**src/rtl/led_band_fc_chain_setter_if.sv**
```systemverilog
// Signal bundle between the LED driver chain / config SPI host and the FC chain setter.
// Signal names follow the driver datasheet pins so the chain wiring reads directly.
interface led_band_fc_chain_setter_if;
  logic SCLK;
  logic LAT;
  logic SOUT;
  logic en;
  logic spi_clk;
  logic spi_data;
  logic spi_cs_n;
  logic cfg_loaded;
  logic fc_done;
  logic fc_error;

  modport master (
    output SCLK, LAT, spi_clk, spi_data, spi_cs_n,
    input  SOUT, en, cfg_loaded, fc_done, fc_error
  );

  modport slave (
    input  SCLK, LAT, spi_clk, spi_data, spi_cs_n,
    output SOUT, en, cfg_loaded, fc_done, fc_error
  );
endinterface

```
**src/rtl/led_band_fc_chain_setter.sv**
```systemverilog
// Serialises the function-control (FC) words for a daisy chain of LED drivers on SOUT,
// with an SPI-loaded shadow copy that is committed only while the chain is idle.
module led_band_fc_chain_setter #(
  parameter int                  FC_WIDTH      = 48,
  parameter int                  N_DRIVERS     = 4,
  parameter int                  FCWRTEN_SCLKS = 15,
  parameter int                  WRTFC_SCLKS   = 5,
  parameter logic [FC_WIDTH-1:0] DEFAULT_FC    = 48'h5c0201008048
) (
  input  logic                        clk,
  input  logic                        rst,
  led_band_fc_chain_setter_if.slave   bus
);
  localparam int TOTAL = N_DRIVERS * FC_WIDTH;
  localparam int IW    = $clog2(TOTAL);
  localparam int CW    = $clog2(TOTAL + 2);
  localparam int LMAX  = (FCWRTEN_SCLKS > WRTFC_SCLKS) ? FCWRTEN_SCLKS : WRTFC_SCLKS;
  localparam int LW    = $clog2(LMAX + 2);

  localparam logic [IW-1:0]    IDX_TOP  = IW'(TOTAL - 1);
  localparam logic [CW-1:0]    CNT_FULL = CW'(TOTAL);
  localparam logic [CW-1:0]    CNT_SAT  = CW'(TOTAL + 1);
  localparam logic [LW-1:0]    LAT_SAT  = LW'(LMAX + 1);
  localparam logic [LW-1:0]    LAT_FCW  = LW'(FCWRTEN_SCLKS);
  localparam logic [LW-1:0]    LAT_WFC  = LW'(WRTFC_SCLKS);
  localparam logic [TOTAL-1:0] FC_RESET = {N_DRIVERS{DEFAULT_FC}};

  typedef enum logic {S_IDLE, S_SHIFT} state_t;

  function automatic logic [CW-1:0] sat_inc_bits(input logic [CW-1:0] v);
    return (v == CNT_SAT) ? v : v + CW'(1);
  endfunction

  function automatic logic [LW-1:0] sat_inc_lat(input logic [LW-1:0] v);
    return (v == LAT_SAT) ? v : v + LW'(1);
  endfunction

  state_t           r_state;
  state_t           w_state_nxt;
  logic             r_sclk_p1, r_lat_p1, r_spi_clk_p1, r_cs_n_p1;
  logic [TOTAL-1:0] r_shadow, r_active;
  logic [CW-1:0]    r_spi_cnt, r_fall_cnt;
  logic [LW-1:0]    r_lat_cnt;
  logic [IW-1:0]    r_idx;
  logic             r_exhausted, r_commit_pending;
  logic             r_cfg_loaded, r_fc_done, r_fc_error;
  logic             w_sclk_rise, w_sclk_fall, w_lat_fall, w_spi_rise, w_cs_rise, w_cs_fall;
  logic             w_fcwrten, w_wrtfc, w_restart, w_exit, w_en;
  logic             w_spi_ok, w_spi_err, w_commit;

  // Edge detection against the one-clk delayed copies
  assign w_sclk_rise = bus.SCLK & ~r_sclk_p1;
  assign w_sclk_fall = ~bus.SCLK & r_sclk_p1;
  assign w_lat_fall  = ~bus.LAT & r_lat_p1;
  assign w_spi_rise  = bus.spi_clk & ~r_spi_clk_p1;
  assign w_cs_rise   = bus.spi_cs_n & ~r_cs_n_p1;
  assign w_cs_fall   = ~bus.spi_cs_n & r_cs_n_p1;

  assign w_fcwrten = w_lat_fall && (r_lat_cnt == LAT_FCW);
  assign w_wrtfc   = w_lat_fall && (r_lat_cnt == LAT_WFC);
  assign w_spi_ok  = w_cs_rise && (r_spi_cnt == CNT_FULL);
  assign w_spi_err = w_cs_rise && (r_spi_cnt != CNT_FULL);
  assign w_en      = (r_state == S_IDLE);
  assign w_commit  = r_commit_pending && w_en;

  always_comb begin
    w_state_nxt = r_state;
    w_restart   = 1'b0;
    w_exit      = 1'b0;
    case (r_state)
      S_IDLE: begin
        if (w_fcwrten) w_state_nxt = S_SHIFT;
      end
      S_SHIFT: begin
        if (w_fcwrten) begin
          w_restart = 1'b1;
        end else if (w_wrtfc) begin
          w_state_nxt = S_IDLE;
          w_exit      = 1'b1;
        end
      end
      default: w_state_nxt = S_IDLE;
    endcase
  end

  always_ff @(posedge clk) begin
    if (rst) begin
      r_state          <= S_IDLE;
      r_sclk_p1        <= 1'b0;
      r_lat_p1         <= 1'b0;
      r_spi_clk_p1     <= 1'b0;
      r_cs_n_p1        <= 1'b1;
      r_shadow         <= FC_RESET;
      r_active         <= FC_RESET;
      r_spi_cnt        <= '0;
      r_fall_cnt       <= '0;
      r_lat_cnt        <= '0;
      r_idx            <= IDX_TOP;
      r_exhausted      <= 1'b0;
      r_commit_pending <= 1'b0;
      r_cfg_loaded     <= 1'b0;
      r_fc_done        <= 1'b0;
      r_fc_error       <= 1'b0;
    end else begin
      r_state      <= w_state_nxt;
      r_sclk_p1    <= bus.SCLK;
      r_lat_p1     <= bus.LAT;
      r_spi_clk_p1 <= bus.spi_clk;
      r_cs_n_p1    <= bus.spi_cs_n;

      if (w_cs_fall) begin
        r_spi_cnt <= '0;
      end else if (!bus.spi_cs_n && w_spi_rise) begin
        r_shadow  <= {r_shadow[TOTAL-2:0], bus.spi_data};
        r_spi_cnt <= sat_inc_bits(r_spi_cnt);
      end

      // A commit waits for a registered en=1, so it never lands mid-shift
      if (w_commit) begin
        r_active         <= r_shadow;
        r_commit_pending <= 1'b0;
      end
      if (w_spi_ok) r_commit_pending <= 1'b1;

      if (!bus.LAT)        r_lat_cnt <= '0;
      else if (w_sclk_rise) r_lat_cnt <= sat_inc_lat(r_lat_cnt);

      // SCLK edges inside a LAT window are command clocks, not data clocks
      if (r_state == S_IDLE || w_restart || w_exit) begin
        r_idx       <= IDX_TOP;
        r_exhausted <= 1'b0;
        r_fall_cnt  <= '0;
      end else if (w_sclk_fall && !bus.LAT) begin
        if (r_idx == '0) r_exhausted <= 1'b1;
        else             r_idx       <= r_idx - IW'(1);
        r_fall_cnt <= sat_inc_bits(r_fall_cnt);
      end

      r_cfg_loaded <= w_commit;
      r_fc_done    <= w_exit && (r_fall_cnt == CNT_FULL);
      r_fc_error   <= w_spi_err || w_restart || (w_exit && (r_fall_cnt != CNT_FULL));
    end
  end

  assign bus.SOUT       = r_exhausted ? 1'b0 : r_active[r_idx];
  assign bus.en         = w_en;
  assign bus.cfg_loaded = r_cfg_loaded;
  assign bus.fc_done    = r_fc_done;
  assign bus.fc_error   = r_fc_error;
endmodule

```
**src/flat_wrapper.sv**
```systemverilog
// flat-port wrapper written by rule: the top's interface ports become plain ports
module led_band_fc_chain_setter_flat 
#(
  parameter int                  FC_WIDTH      = 48,
  parameter int                  N_DRIVERS     = 4,
  parameter int                  FCWRTEN_SCLKS = 15,
  parameter int                  WRTFC_SCLKS   = 5,
  parameter logic [FC_WIDTH-1:0] DEFAULT_FC    = 48'h5c0201008048
)
  (clk, rst, bus_SCLK, bus_LAT, bus_spi_clk, bus_spi_data, bus_spi_cs_n, bus_SOUT, bus_en, bus_cfg_loaded, bus_fc_done, bus_fc_error);
  led_band_fc_chain_setter_if bus_i ();
  input  logic clk;
  input  logic rst;
  input wire logic [$bits(bus_i.SCLK)-1:0] bus_SCLK;
  input wire logic [$bits(bus_i.LAT)-1:0] bus_LAT;
  input wire logic [$bits(bus_i.spi_clk)-1:0] bus_spi_clk;
  input wire logic [$bits(bus_i.spi_data)-1:0] bus_spi_data;
  input wire logic [$bits(bus_i.spi_cs_n)-1:0] bus_spi_cs_n;
  output wire logic [$bits(bus_i.SOUT)-1:0] bus_SOUT;
  output wire logic [$bits(bus_i.en)-1:0] bus_en;
  output wire logic [$bits(bus_i.cfg_loaded)-1:0] bus_cfg_loaded;
  output wire logic [$bits(bus_i.fc_done)-1:0] bus_fc_done;
  output wire logic [$bits(bus_i.fc_error)-1:0] bus_fc_error;
  assign bus_i.SCLK = bus_SCLK;
  assign bus_i.LAT = bus_LAT;
  assign bus_i.spi_clk = bus_spi_clk;
  assign bus_i.spi_data = bus_spi_data;
  assign bus_i.spi_cs_n = bus_spi_cs_n;
  assign bus_SOUT = bus_i.SOUT;
  assign bus_en = bus_i.en;
  assign bus_cfg_loaded = bus_i.cfg_loaded;
  assign bus_fc_done = bus_i.fc_done;
  assign bus_fc_error = bus_i.fc_error;
  led_band_fc_chain_setter #(.FC_WIDTH(FC_WIDTH), .N_DRIVERS(N_DRIVERS), .FCWRTEN_SCLKS(FCWRTEN_SCLKS), .WRTFC_SCLKS(WRTFC_SCLKS), .DEFAULT_FC(DEFAULT_FC)) u_core (.clk(clk), .rst(rst), .bus(bus_i));
endmodule
```
**config.mk**
```make
export PLATFORM = ihp-sg13g2
export DESIGN_NAME = led_band_fc_chain_setter_flat
export DESIGN_NICKNAME = d
export VERILOG_FILES = /design/src/rtl/led_band_fc_chain_setter_if.sv /design/src/rtl/led_band_fc_chain_setter.sv /design/src/flat_wrapper.sv
export SDC_FILE = /design/constraint.sdc
export NUM_CORES = 1
export LEC_CHECK = 0
export ABC_AREA = 1
export BUFFER_PORTS_ARGS = -buffer_cell sg13g2_buf_4
export CAP_MARGIN = 25
export CORE_UTILIZATION = 25
export DETAILED_ROUTE_END_ITERATION = 10
export GPL_TIMING_DRIVEN = 0
export SYNTH_ARGS = -nofsm -noshare
export SYNTH_HDL_FRONTEND = slang
export SYNTH_SLANG_ARGS = --single-unit
```
**constraint.sdc**
```tcl
create_clock -name clk -period 1.9 [get_ports clk]
set_clock_uncertainty 0.15 [all_clocks]
set_input_delay 0.38 -clock clk [delete_from_list [all_inputs] [get_ports clk]]
set_output_delay 0.38 -clock clk [all_outputs]
set_load 0.02 [all_outputs]
```
==> results by group <==
Critical path
  • Worst reg-to-reg setup slack: 0.13 ns
  • Worst Reg-to-Reg Cells: 11
  • Crit path arrival time: 1.92 ns
  • Crit path from: u_core.r_idx[0]
  • Category of the critical setup timing path: flip-flop to output pin
  • Nature of the critical path startpoint: flip-flop
  • End of the worst register-to-register path: u_core.r_active[133]
  • Endpoint kind of the worst setup timing path: output pin
  • Required time at the worst-slack endpoint: 1.37 ns
  • Critical R2R Launch: u_core.r_state
  • Maximum fanout along the worst path: 8

Timing
  • Pins over their fanout limit: 0
  • Setup violators final: 1
  • Final-report hold violation count: 0
  • Headroom to the max-slew limit: 84.6%
  • F_max: 0.409 GHz
  • Final Cycle Share: 129%
  • Hold Worst Slack: 0.0904 ns
  • Smallest setup slack after layout: -0.547 ns
  • Pin slew with the least headroom to its limit: 0.387 ns
  • Number of pins with negative max-slew slack in the final report: 0
  • RSZ-0062 raised after global routing: yes
  • Final critical-path required period: 2.45 ns

Clock network
  • Clock Sink Count: 423
  • Num CTS Buffers: 62
  • CTS tree: built
  • Longest Clk Path Bufs: 3
  • Source-to-sink clock delay at the later pin of the worst-skew pair: 0.29 ns
  • CTS H-Tree Depth: 3
  • Library cell used as clock root buffer: sg13g2_buf_16
  • Clock input transition at the sequential cells of the worst setup and hold paths: 0.03 ns

Synth
  • Total of flip-flops plus latches after synthesis: 423
  • Share of the synthesized area in the top cell type: 59.8%
  • Netlist area before placement: 0.0347 mm2
  • Count of mapped cells out of synthesis: 2080
  • Largest cells by area after synthesis: sg13g2_dfrbpq_1, sg13g2_a21oi_1, sg13g2_o21ai_1, sg13g2_inv_1, sg13g2_nand3_1
  • Post-synthesis share of cell area spent on and, or, nand and nor gates: 9.11%
  • Share of synthesized area spent on multiplexers: 0%
  • Compound-Gate Fraction of Synth Area: 22.7%
  • Share of the yosys chip area belonging to registers: 59.8%
  • Mean post-synth cell area: 16.7 um2
  • YS warnings: 1
  • Post-synthesis xor/xnor area fraction: 0.0837%
  • Post-synthesis cell type count: 29
  • Dominant combinational cell family by area after synthesis: compound AO/OA/AOI/OAI gates
  • Biggest area consumer among synthesized cells: sg13g2_dfrbpq_1

Outcome
  • Run status: finished, violations left
  • Failing checks: negative setup slack

Final layout
  • Area growth from synthesis to layout: 24.2%
  • Share of post-route cells with drive strength above 1: 9.83%
  • Final non-filler cell area: 0.0431 mm2
  • End-of-flow core utilization: 31.2%
  • # nets final: 2753
  • Antenna diode instance count: 0

Die
  • Initial Util: 25.2%
  • Die Span X: 407 um
  • Top-Level Pins: 12
  • Inserted tap cell count: 0
  • Placement Rows: 98
  • Chip Height: 407 um
  • Total core area: 0.138 mm2
  • Full die area: 0.166 mm2

GRT
  • Global route total overflow: 0
  • Wire length of the first global-routing pass: 120000 um
  • Layer with the highest usage after global routing: Metal2
  • Metal4 Usage GRT: 0.269%
  • Number of antenna violations at the first check in global routing: 0
  • Number of global-route vias before repair: 16200
  • Global-route Metal2 utilization: 14.9%
  • Pin count of the biggest net entering global routing: 9
  • Global-route track usage on Metal3: 10.2%
  • Overall global routing resource usage: 6.26%

Pwr
  • Leakage power figure: 6160 nW
  • Power density over cell area: 467 mW/mm2
  • IR drop worst, VDD: 12.5 mV

Detailed routing
  • Number of remaining DRC errors: 0
  • Detail-routed net length per standard cell: 29.5 um
  • Post-route ant nets: 0
  • Routed wire length: 81200 um
  • Total via count in the routed design: 16300
  • DR pass1 iterations: 5
  • Number of DRC markers after the initial detailed-route iteration: 1019
  • Per-cell via count in the routed design: 5.93

Min path
  • Class of the most critical hold timing path: input port to flip-flop
  • Hold depth: 3
  • Worst Hold Launch: bus_spi_clk
  • WHS Endpoint: u_core.r_spi_clk_p1

Placed design
  • I/O Buffers: 10
  • Final HPWL from detailed placement: 61000 um
  • Post-Place Cell Area: 0.0391 mm2
  • Gpl congestion: 0.437
  • Pre-CTS setup slack: -1.10 ns

Flow run
  • Max_cap viols: 0
-- timing repair --
| action | 4_1_cts | 5_1_grt |
|---|---|---|
| gates resized for setup | 143 | 44 |
| endpoints found under the setup margin | 305 | 276 |
| hold buffers | 0 | 0 |
| pin swaps | 19 | 8 |
| setup buffers | 8 | 2 |
-- routing by layer --
layer | routed length (um) | up-vias
Metal5 | 163 | -
Metal4 | 4050 | 13
Metal3 | 36600 | 525
Metal2 | 40400 | 7452
Metal1 | - | 8292
-- worst max-delay path, cell delays in order (launching register included) --
cell and delay, ns:
sg13g2_dfrbpq_2 0.22, sg13g2_nor2_2 0.13, sg13g2_buf_8 0.11, sg13g2_buf_8 0.09, sg13g2_buf_8 0.09, sg13g2_buf_8 0.09, sg13g2_a22oi_1 0.08, sg13g2_nand3_1 0.06
sg13g2_nand3_1 0.11, sg13g2_nand3_1 0.11, sg13g2_nand3_1 0.11, sg13g2_nand3_1 0.07, sg13g2_nand3_1 0.09, sg13g2_nor2b_2 0.15, sg13g2_buf_8 0.12
-- cell families after synthesis --
logic type / after synthesis
AOI/OAI and AO/OA: 859
buffers and inverters: 428
DFF: 423
and+or+nand+nor: 367
xor gates and xnor gates: 2
other: 1
-- layout make-up --
cell class | count | area [um2]
buffer | 166 | 1670
clock buffer | 65 | 2950
clock inverter | 1 | 5.44
fill | 8978 | 94700
inverter | 261 | 1460
multi-input combinational | 1228 | 11100
sequential | 423 | 20700
tie | 423 | 3070
timing repair buffer | 181 | 2080
-- cells in the final DEF (no fill, tap or decap), types with 36 or more instances in the layout --
| cell type | count |
|---|---|
| sg13g2_nand2_1 | 90 |
| sg13g2_dfrbpq_1 | 421 |
| sg13g2_tiehi | 423 |
| sg13g2_buf_1 | 181 |
| sg13g2_buf_16 | 76 |
| sg13g2_o21ai_1 | 402 |
| sg13g2_inv_1 | 251 |
| sg13g2_buf_2 | 96 |
| sg13g2_nand2b_1 | 49 |
| sg13g2_nand3_1 | 136 |
| sg13g2_buf_4 | 36 |
| sg13g2_a21oi_1 | 432 |
-- where the power goes --
part	total [mW]	switching, mW	internal (mW)
registers	12.0	0.0460	12.0
logic	0.463	0.354	0.109
clock network	7.63	2.65	4.97
total	20.1	3.05	17.1
-- stage by stage --
stage               std cells  total power, mW  setup TNS (ns)
floorplan                2502             12.4               0
global placement         2512             12.5           -2.21
detailed placement       2673             12.6         -116.16
CTS                      2747             20.1          -0.599
global route             2748             20.5          -0.763
finish                   2748             20.1          -0.547
-- sequential cells by signal, summed over array words and instances, names as in the netlist, 5 cells and up --
name               flops
u_core.r_idx           8
u_core.r_spi_cnt       8
u_core.r_lat_cnt       5
u_core.r_active      192
u_core.r_shadow      192
u_core.r_fall_cnt      8
-- Yosys cell counts --
library cell / instances
sg13g2_nand2_1: 98
sg13g2_inv_2: 8
sg13g2_a21oi_1: 434
sg13g2_and2_1: 1
sg13g2_buf_8: 3
sg13g2_nor2_2: 4
sg13g2_dfrbpq_1: 423
sg13g2_nand3_1: 136
sg13g2_nand3b_1: 3
sg13g2_nor2b_1: 4
sg13g2_nand2b_1: 49
sg13g2_buf_1: 89
sg13g2_o21ai_1: 402
sg13g2_tiehi: 1
sg13g2_buf_4: 10
sg13g2_nor4_1: 3
sg13g2_xor2_1: 1
sg13g2_nand4_1: 1
sg13g2_a22oi_1: 4
sg13g2_inv_1: 252
sg13g2_nor3_1: 22
sg13g2_nor3_2: 4
sg13g2_xnor2_1: 1
sg13g2_nor2_1: 35
sg13g2_nand2_2: 5
sg13g2_buf_2: 65
sg13g2_nor2b_2: 2
sg13g2_a21o_1: 19
sg13g2_inv_4: 1
-- how the worst max path moves through the flow --
stage | endpoint | slack (ns) | cells past startpoint
after global placement | bus_SOUT | -0.56 | 12
after global routing | bus_SOUT | -0.70 | 15
after detailed placement | bus_SOUT | -1.10 | 17
after floorplan | bus_SOUT | 0.26 | 14
after CTS | bus_SOUT | -0.60 | 17
final | bus_SOUT | -0.55 | 14
No activity file was read; power rests on OpenSTA's default activity.
